$ cat src/rtl/if_fetch_unit.sv
// Instruction fetch unit: keeps one request outstanding to instruction memory and delivers a
// registered PC/instruction pair per completed fetch, handling stalls and branch redirects.
module if_fetch_unit #(
  parameter logic [31:0] RESET_VECTOR = 32'h0000_0000
) (
  input  logic        clk,
  input  logic        rst,
  input  logic        stall,
  input  logic        redirect,
  input  logic [31:0] redirect_target,
  output logic        imem_read,
  output logic [31:0] imem_addr,
  input  logic [31:0] imem_readdata,
  input  logic        imem_busywait,
  output logic [31:0] if_pc,
  output logic [31:0] if_instr,
  output logic        if_valid
);

  typedef enum logic [1:0] {StIdle, StReq, StDiscard} state_e;

  state_e      state_q;
  logic [31:0] fetch_pc_q;
  logic [31:0] req_addr_q;
  logic        complete;
  logic [31:0] target;

  assign complete  = ~imem_busywait;
  assign target    = redirect_target & ~32'h3;
  assign imem_read = (state_q != StIdle);
  assign imem_addr = req_addr_q;

  always_ff @(posedge clk) begin
    if (!rst) begin
      state_q    <= StIdle;
      fetch_pc_q <= RESET_VECTOR;
      req_addr_q <= RESET_VECTOR;
      if_pc      <= RESET_VECTOR;
      if_instr   <= 32'h0000_0013;
      if_valid   <= 1'b0;
    end else begin
      if_valid <= 1'b0;
      if (redirect) fetch_pc_q <= target;
      case (state_q)
        StIdle: begin
          req_addr_q <= redirect ? target : fetch_pc_q;
          state_q    <= StReq;
        end
        StReq: begin
          if (redirect) begin
            // A busy request cannot be withdrawn; let it finish and drop its data.
            if (complete) req_addr_q <= target;
            else          state_q    <= StDiscard;
          end else if (complete && !stall) begin
            if_pc      <= req_addr_q;
            if_instr   <= imem_readdata;
            if_valid   <= 1'b1;
            fetch_pc_q <= req_addr_q + 32'd4;
            req_addr_q <= req_addr_q + 32'd4;
          end
        end
        StDiscard: begin
          if (complete) begin
            // A redirect landing on the completion cycle is the newest target.
            req_addr_q <= redirect ? target : fetch_pc_q;
            state_q    <= StReq;
          end
        end
        default: state_q <= StIdle;
      endcase
    end
  end

endmodule

$ cat config.mk
export PLATFORM = asap7
export DESIGN_NAME = if_fetch_unit
export DESIGN_NICKNAME = d
export VERILOG_FILES = /design/src/rtl/if_fetch_unit.sv
export SDC_FILE = /design/constraint.sdc
export NUM_CORES = 1
export LEC_CHECK = 0
export ABC_AREA = 1
export BUFFER_PORTS_ARGS = -buffer_cell BUFx2_ASAP7_75t_R
export CAP_MARGIN = 20
export CORE_UTILIZATION = 55
export CORNER = TC
export DETAILED_ROUTE_END_ITERATION = 8
export PLACE_DENSITY = 0.8
export RECOVER_POWER = 50
export SYNTH_ARGS = -nofsm -noshare
export SYNTH_HDL_FRONTEND = slang
export SYNTH_SLANG_ARGS = --single-unit
$ cat constraint.sdc
# times in ps, capacitances in fF
create_clock -name clk -period 520 [get_ports clk]
set_input_delay 26 -clock clk [delete_from_list [all_inputs] [get_ports clk]]
set_output_delay 26 -clock clk [all_outputs]
set_load 0.5 [all_outputs]
==> run_results.csv, run 1 <==
group,metric,value,unit
clocking,cts_tree,"done",
yosys,synth_comb_area_leader,"compound AO/OA/AOI/OAI gates",
global_route,grt_overflow,0,
worst_setup_path,crit_path_start_kind,"register",
worst_setup_path,cp_max_fo,90,
sta,fin_skew,7.74,ps
die,std_cell_rows,51,
sta,timing.setup.tns,0,ps
clocking,cts_htree_levels,4,
yosys,ys_seq_area_share,36.0,%
worst_setup_path,rr_endpoint,"if_instr[2]$_SDFFE_PN0P_",
clocking,cts-buffers-inserted,17,
sta,fin_crit_sh,80.6,%
clocking,clkSlewWorstSetupHoldPaths,15,ps
power,power_density,6520,nW/µm²
yosys,syn-num-nets,964,
sta,holdWs,2.77,ps
worst_setup_path,path_delay_family,"buffers and inverters",
worst_setup_path,r2r_slack,101,ps
yosys,yosys.area.top_type,"DFFHQNx1",
clocking,insertion_delay,86,ps
yosys,ys_top_cells_by_area,"DFFHQNx1 36%, OA21x2 14%, AO21x1 8.4%",
layout,final_cell_mix,"282 x BUFx2, 148 x OA21x2, 131 x DFFHQNx1",
sta,slew_headroom,-11.8,%
clocking,clkSinkCount,131,
routing,drtPass1Iterations,3,
die,initial_core_util,55.7,%
placement,port_buffers,164,
yosys,synth-seq-cells,131,
placement,dp.cells,1114,
placement,pre_cts_ws,154,ps
layout,antennaDiodeCount,0,
placement,dp_hpwl,1500,µm
yosys,synthArstFlopShare,0,%
worst_setup_path,crit_required,590,ps
yosys,synth-simple-area-share,21.5,%
routing,ant_nets,0,
outcome,outcome,"complete, but fails checks",
worst_hold_path,hold_class,"input port to register",
yosys,ys_warn_count,1,
die,io_pins,167,
routing,vias,8470,
layout,fin_cells,1261,
yosys,synth.avg_cell_area,0.118,µm²
sta,slew_violations,91,
power,peakVddDrop,2.70,mV
worst_setup_path,crit_chain,"INVx1 > NOR2x1 > AND3x1 > INVx2 > OA21x2 > BUFx2",
worst_hold_path,whs_path_depth,5,
yosys,synth_compound_gate_area_share,31.0,%
die,die_w,15.9,µm
power,cellLeakagePower,124,nW
worst_setup_path,crit_start,"state_q[1]$_SDFFE_PN0P_",
layout,nets,1216,
worst_setup_path,crit_cells,6,
layout,final_common_cell,"BUFx2",
worst_setup_path,cpPeakStageDelay,128,ps
die,core-area,190,µm²
global_route,grt_pass1_wl,3700,µm
layout,syn_to_final_growth,24.8,%
routing,drtIter0Drc,167,
clocking,cts_resized,0,
routing,wl_m3,1120,µm
routing,wl_m2,894,µm
routing,m4_length,218,µm
sta,max_freq,2390,MHz
outcome,violations,"slew limit",
routing,post_drt_via_cell_ratio,6.72,
worst_setup_path,worstPathArrival,489,ps
yosys,ys_types,24,
sta,max_slew.worst_pin.slew,358,ps
sta,setup_viol,0,
global_route,grt_max_degree,91,
worst_setup_path,endpoint,"if_instr[2]$_SDFFE_PN0P_",
sta,fin_ws,101,ps
yosys,synth_cells,895,
routing,drc,0,
worst_setup_path,slowest_stage,"INVx2",
worst_setup_path,path_buf_inv,3,
placement,placed_area,118,µm²
global_route,groute.usage.overall,11.4,%
yosys,synthFlopType,"DFFHQNx1",
global_route,grt_pass1_vias,7960,
routing,dr.max_layer_used,"M5",
flow_run,maxCapViolCount,0,
worst_setup_path,end_kind,"register",
clocking,cts.path.max_buffers,2,
worst_setup_path,r2r_cells,6,
routing,drt_wl_total,2330,µm
routing,wl_per_cell,1.85,µm
sta,min_period,419,ps
yosys,netlist_area,106,µm²
placement,globalplace.congestion,0.547,
clocking,cts-root-buf,"BUFx4",
yosys,synthAdderAreaFrac,0,%
layout,fin_area,132,µm²
sta,hold_violations,0,
layout,layout-drive-gt1-share,45.3,%
die,die_h,15.9,µm
die,die-area,252,µm²
layout,final_util,69.5,%
worst_setup_path,r2r_start,"state_q[1]$_SDFFE_PN0P_",
yosys,synth_top_area_share,36.0,%
sta,rsz0062_at_grt,"no",
worst_setup_path,crit_type,"register to register",
power,finalPower,0.862,mW
yosys,synthXorXnorAreaFrac,2.27,%
-- worst min-delay path by stage --
stage | from | to
2_1_floorplan | imem_readdata[10] | if_instr[10]$_SDFFE_PN0P_
3_3_place_gp | imem_readdata[9] | if_instr[9]$_SDFFE_PN0P_
3_5_place_dp | imem_readdata[24] | if_instr[24]$_SDFFE_PN0P_
4_1_cts | redirect_target[6] | imem_addr[6]$_SDFFE_PN0P_
5_1_grt | redirect_target[13] | imem_addr[13]$_SDFFE_PN0P_
6_report | redirect_target[2] | imem_addr[2]$_SDFFE_PN0P_
-- kinds of logic after synthesis --
family                 count (synthesis)
AND/OR/NAND/NOR                      243
flip-flops                           131
AO/OA/AOI/OAI                        323
XOR/XNOR                              15
buffers and inverters                183
-- cells in the mapped netlist, types with 9 or more instances --
| cell type | count |
|---|---|
| OA21x2 | 148 |
| AO21x1 | 102 |
| INVx1 | 127 |
| XOR2x2 | 15 |
| AND3x1 | 9 |
| AOI21x1 | 54 |
| NAND2x1 | 70 |
| BUFx2 | 46 |
| OAI21x1 | 13 |
| AND2x2 | 34 |
| DFFHQNx1 | 131 |
| NAND3x1 | 16 |
| NOR2x1 | 102 |
-- repair_timing --
item | 4_1_cts | 5_1_grt
hold buffers | 113 | 3
endpoints found under the hold margin | 54 | 4
setup buffers | 0 | 0
-- per-layer routing --
metal	GRT usage, %	up-vias
M2	26.1	4492
M3	23.1	481
M4	3.28	121
M1	-	3376
M5	3.36	0
M6	0	0
M7	0	-
-- registers in the layout (all words and copies together) (netlist names) --
register    cells
imem_addr      32
if_instr       32
state_q         2
if_valid        1
if_pc          32
fetch_pc_q     32
-- tightest hold or removal path, cell delays in order --
cell	delay, ps
BUFx2	15
BUFx2	18
AO21x1	22
AOI22x1	11
AOI21x1	9
-- area by class of cell --
| type | instances | area (µm²) |
|---|---|---|
| Timing Repair Buffer | 285 | 21.0 |
| Tap cell | 102 | 2.97 |
| Sequential cell | 131 | 38.2 |
| Fill cell | 1023 | 58.1 |
| Multi-Input combinational cell | 581 | 58.0 |
| Inverter | 131 | 5.77 |
| Clock buffer | 29 | 6.18 |
| Clock inverter | 2 | 0.146 |
-- report_power, final --
| group | switching [mW] | total, mW | internal [mW] |
|---|---|---|---|
| Clock | 0.123 | 0.371 | 0.248 |
| Combinational | 0.0758 | 0.152 | 0.0758 |
| Sequential | 0.0163 | 0.340 | 0.323 |
Power figures use the tool's default switching activity.
==> inputs of run 2 (changes only) <==
==> constraint.sdc (replaced) <==
# times in ps, capacitances in fF
create_clock -name clk -period 405 [get_ports clk]
set_input_delay 20.25 -clock clk [delete_from_list [all_inputs] [get_ports clk]]
set_output_delay 20.25 -clock clk [all_outputs]
set_load 0.5 [all_outputs]
==> run 2 against run 1 <==
Compared with the run above:
- the run now ends clean
- combinational power increased by 30%
- sequential power increased by 28%
- register-to-register slack got worse by 44 ps
- cell count increased by 1.4%
==> run_results.csv, run 2 (synthesis results as in run 1) <==
group,metric,value,unit
routing,drtIter0Drc,150,
worst_setup_path,worstPathArrival,419,ps
worst_hold_path,hp-start,"stall",
placement,placed_area,118,µm²
worst_setup_path,r2r_cells,7,
placement,dp.cells,1119,
placement,port_buffers,164,
clocking,cts-root-buf,"BUFx4",
layout,nets,1233,
global_route,use_m2,26.3,%
layout,fill_cells,977,
layout,final_util,70.4,%
sta,fin_crit_sh,86.1,%
power,cellLeakagePower,127,nW
clocking,cts_tree,"done",
clocking,cts_htree_levels,4,
outcome,outcome,"complete, no violations",
clocking,cts.path.max_buffers,2,
routing,ant_nets,0,
routing,post_drt_via_cell_ratio,6.64,
sta,hold_violations,0,
routing,vias,8496,
routing,drtPass1Iterations,3,
clocking,clkSinkCount,131,
die,die_h,15.9,µm
clocking,cts_resized,0,
worst_setup_path,crit_path_start_kind,"register",
clocking,clkSlewWorstSetupHoldPaths,16,ps
worst_setup_path,end_kind,"register",
sta,setup_viol,0,
worst_setup_path,r2r_slack,56,ps
worst_hold_path,holdPathEnd,"if_pc[0]$_SDFFE_PN0P_",
routing,wl_per_cell,1.85,µm
routing,drc,0,
sta,fin_skew,7.06,ps
sta,max_slew.worst_pin.slew,235,ps
sta,holdWs,2.73,ps
power,peakVddDrop,3.99,mV
global_route,grt_pass1_wl,3760,µm
clocking,insertion_delay,85,ps
global_route,grt_max_degree,85,
placement,dp_hpwl,1550,µm
layout,final_cell_mix,"294 x BUFx2, 148 x OA21x2, 131 x DFFHQNx1",
global_route,groute.usage.overall,11.6,%
worst_setup_path,cp_max_fo,84,
sta,slew_violations,0,
die,core-area,190,µm²
die,initial_core_util,55.7,%
die,die_w,15.9,µm
die,std_cell_rows,51,
global_route,top_usage_layer,"M2",
clocking,ctsHoldBuffers,123,
global_route,grt_pass1_vias,8074,
worst_hold_path,whs_path_depth,4,
layout,layout-drive-gt1-share,46.2,%
sta,rsz0062_at_grt,"no",
layout,final_common_cell,"BUFx2",
flow_run,maxCapViolCount,0,
worst_setup_path,rr_endpoint,"if_instr[2]$_SDFFE_PN0P_",
routing,drt_wl_total,2360,µm
sta,slew_headroom,26.7,%
worst_setup_path,crit_type,"register to register",
sta,timing.setup.tns,0,ps
routing,wl_m2,917,µm
sta,min_period,349,ps
layout,fin_area,134,µm²
global_route,grt_overflow,0,
clocking,cts-buffers-inserted,17,
die,io_pins,167,
placement,globalplace.congestion,0.544,
clocking,postCtsSetupBuffers,0,
worst_setup_path,r2r_start,"state_q[1]$_SDFFE_PN0P_",
worst_setup_path,crit_required,475,ps
layout,syn_to_final_growth,26.5,%
die,die-area,252,µm²
worst_hold_path,hold_class,"input port to register",
layout,fin_cells,1279,
routing,m4_length,207,µm
global_route,grt_util_m3,23.7,%
layout,antennaDiodeCount,0,
global_route,use_m4,3.18,%
routing,wl_m3,1140,µm
power,power_density,8460,nW/µm²
sta,max_freq,2870,MHz
[run 2: changes by cell type in the layout (fill, tap and decap cells not counted)]
| cell | change |
|---|---|
| INVx6 | +1 |
| BUFx3 | +3 |
| BUFx4f | -4 |
| BUFx2 | +12 |
| INVx1 | -1 |
| BUFx6f | +2 |
| BUFx10 | +3 |
| INVx5 | +2 |
[run 2: cell type report]
class | count | area (µm²) | area share [%]
Multi-Input combinational cell | 581 | 58.0 | 43.3
Sequential cell | 131 | 38.2 | 28.5
Tap cell | 102 | 2.97 | 2.22
Clock inverter | 4 | 0.394 | 0.294
Inverter | 131 | 5.80 | 4.33
Clock buffer | 28 | 6.33 | 4.72
Timing Repair Buffer | 302 | 22.4 | 16.7
[run 2: power breakdown]
group,total (mW),switching (mW),internal (mW),leakage (nW)
combinational,0.197,0.0985,0.0988,87.4
clock,0.501,0.166,0.335,10.1
sequential,0.436,0.0210,0.415,29.2
total,1.13,0.286,0.848,127
[run 2: how the worst max path moves through the flow]
| stage | startpoint | to | depth (start not counted) |
|---|---|---|---|
| finish | state_q[1]$_SDFFE_PN0P_ | if_instr[2]$_SDFFE_PN0P_ | 7 |
| CTS | state_q[1]$_SDFFE_PN0P_ | if_instr[2]$_SDFFE_PN0P_ | 7 |
| global placement | state_q[1]$_SDFFE_PN0P_ | if_pc[29]$_SDFFE_PN0P_ | 6 |
| floorplan | state_q[0]$_SDFFE_PN0P_ | imem_addr[24]$_SDFFE_PN0P_ | 8 |
| global route | state_q[1]$_SDFFE_PN0P_ | if_instr[2]$_SDFFE_PN0P_ | 7 |
| detailed placement | state_q[1]$_SDFFE_PN0P_ | if_pc[19]$_SDFFE_PN0P_ | 6 |
[run 2: metrics by stage]
stage               worst slack (ps)  power [mW]
global route                    45.9        1.16
finish                          56.3        1.13
CTS                             82.4        1.13
global placement                 100       0.624
floorplan                        135       0.583
detailed placement              97.6       0.625
[run 2: layer usage]
layer	up-vias	share of wire (%)
M2	4467	39
M7	-	0
M3	496	48
M1	3411	-
M6	0	0
M4	122	8.8
M5	0	4.0
[run 2: critical path, stage by stage, from the launching register on]
cell and delay [ps]:
DFFHQNx1 62, INVx1 21, NOR2x1 38, AND3x1 46, BUFx6f 60, OA21x2 45, OA21x2 21, BUFx2 18
==> inputs of run 3 (changes only) <==
--- a/config.mk
+++ b/config.mk
@@ -6,12 +6,12 @@
 export NUM_CORES = 1
 export LEC_CHECK = 0
 export ABC_AREA = 1
-export BUFFER_PORTS_ARGS = -buffer_cell BUFx2_ASAP7_75t_R
 export CAP_MARGIN = 20
 export CORE_UTILIZATION = 55
 export CORNER = TC
 export DETAILED_ROUTE_END_ITERATION = 8
-export PLACE_DENSITY = 0.8
+export DONT_BUFFER_PORTS = 1
+export PLACE_DENSITY = 0.72
 export RECOVER_POWER = 50
 export SYNTH_ARGS = -nofsm -noshare
 export SYNTH_HDL_FRONTEND = slang
==> run 3 against run 2 <==
Compared with the run above:
- power is 1.4% lower
- design area is 5.0% lower
- first-iteration DRC count is 2.7% lower
- sequential power hardly changed
- global-route usage is 0.53 points higher
- die area stayed put
- clock skew is 0.79 ps lower
==> run_results.csv, run 3 (synthesis results as in run 1) <==
group,metric,value,unit
worst_setup_path,slowest_stage,"BUFx2",
routing,ant_nets,0,
routing,vias,8386,
sta,fin_crit_sh,88.6,%
clocking,clkSlewWorstSetupHoldPaths,16,ps
routing,drtIter0Drc,146,
sta,fin_skew,6.26,ps
clocking,postCtsSetupBuffers,0,
clocking,cts-buffers-inserted,17,
worst_setup_path,end_kind,"register",
worst_setup_path,crit_type,"register to register",
layout,final_cell_mix,"207 x BUFx2, 148 x OA21x2, 131 x DFFHQNx1",
clocking,ctsHoldBuffers,198,
global_route,grt_overflow,0,
power,finalPower,1.12,mW
sta,slew_violations,0,
sta,max_freq,2790,MHz
routing,drc,0,
die,core-area,190,µm²
worst_setup_path,worstPathArrival,437,ps
sta,max_slew.worst_pin.slew,240,ps
sta,setup_viol,0,
placement,placed_area,106,µm²
routing,drtPass1Iterations,4,
power,power_density,8780,nW/µm²
layout,antennaDiodeCount,0,
routing,wl_per_cell,2.09,µm
clocking,clkSinkCount,131,
global_route,grt_max_degree,85,
worst_setup_path,crit_top_cell,"BUFx2",
die,die_h,15.9,µm
worst_setup_path,cp_max_fo,32,
placement,port_buffers,0,
worst_setup_path,crit_chain,"INVx1 > NOR2x1 > AND3x1 > INVx3 > BUFx2 > OA21x2 > BUFx2",
placement,pre_cts_ws,97.9,ps
die,std_cell_rows,51,
layout,syn_to_final_growth,20.1,%
sta,rsz0062_at_grt,"no",
worst_hold_path,hold_class,"input port to register",
worst_setup_path,crit_path_start_kind,"register",
die,die-area,252,µm²
routing,drt_wl_total,2480,µm
clocking,insertion_delay,85,ps
worst_setup_path,crit_required,483,ps
worst_hold_path,whs_path_depth,5,
layout,final_common_cell,"BUFx2",
sta,hold_violations,0,
clocking,cts-root-buf,"BUFx4",
layout,nets,1142,
global_route,grt_pass1_wl,3930,µm
worst_setup_path,cpPeakStageDelay,66,ps
routing,post_drt_via_cell_ratio,7.06,
clocking,cts_htree_levels,4,
placement,dp_hpwl,1550,µm
clocking,cts.path.max_buffers,2,
flow_run,maxCapViolCount,0,
sta,slew_headroom,25.1,%
clocking,cts_tree,"done",
outcome,outcome,"complete, no violations",
die,die_w,15.9,µm
power,cellLeakagePower,116,nW
sta,fin_ws,46.2,ps
sta,timing.setup.tns,0,ps
layout,layout-drive-gt1-share,41.7,%
die,initial_core_util,55.7,%
worst_setup_path,r2r_cells,7,
placement,globalplace.congestion,0.546,
power,peakVddDrop,5.23,mV
layout,fin_area,127,µm²
sta,min_period,359,ps
die,io_pins,167,
global_route,grt_pass1_vias,8091,
global_route,groute.usage.overall,12.2,%
run 3: changes by cell type in the layout (fill, tap and decap cells not counted), sizes merged:
cell,before,now
BUF,330,238
INV,135,136
run 3: per-stage QoR:
stage	cells	utilization, %	hold slack (ps)
final	1188	66.9	2.44
after global routing	1188	66.9	1.45
after CTS	1181	66.7	-23.5
after detailed placement	951	55.6	29.6
after global placement	951	55.6	31.2
after floorplan	895	-	31.1
run 3: power breakdown:
part           internal [mW]  leakage (nW)  total [mW]  switching [mW]
Clock                  0.331          10.0       0.497           0.166
Sequential             0.415          29.2       0.436          0.0210
Combinational         0.0884          77.2       0.185          0.0962
Total                  0.835           116        1.12           0.283
run 3: path summary, 6_finish.rpt:
| path | from | to | slack (ps) |
|---|---|---|---|
| hold reg to reg | if_pc[0]$_SDFFE_PN0P_ | if_pc[0]$_SDFFE_PN0P_ | 67 |
| setup / recovery | state_q[1]$_SDFFE_PN0P_ | if_instr[2]$_SDFFE_PN0P_ | 46 |
| setup reg to reg | state_q[1]$_SDFFE_PN0P_ | if_instr[2]$_SDFFE_PN0P_ | 46 |
| hold / removal | redirect_target[17] | imem_addr[17]$_SDFFE_PN0P_ | 2 |
run 3: cell type report:
| type | count | area (µm²) |
|---|---|---|
| Clock buffer | 27 | 6.23 |
| Clock inverter | 5 | 0.452 |
| Fill cell | 991 | 63.0 |
| Inverter | 131 | 5.80 |
| Multi-Input combinational cell | 581 | 58.0 |
| Sequential cell | 131 | 38.2 |
| Tap cell | 102 | 2.97 |
| Timing Repair Buffer | 211 | 15.7 |
run 3: critical path, delay by kind of cell (launching register included):
kind,cells,cell delay (ps)
flops,1,61
compound gates,1,45
buf+inv,4,141
simple gates,2,88
run 3: routing by layer:
metal / routed length (µm) / global-route usage [%]
M2: 904 / 26.9
M3: 1240 / 25.3
M4: 252 / 3.75
M5: 90 / 2.99
M6: 0 / 0
M7: 0 / 0
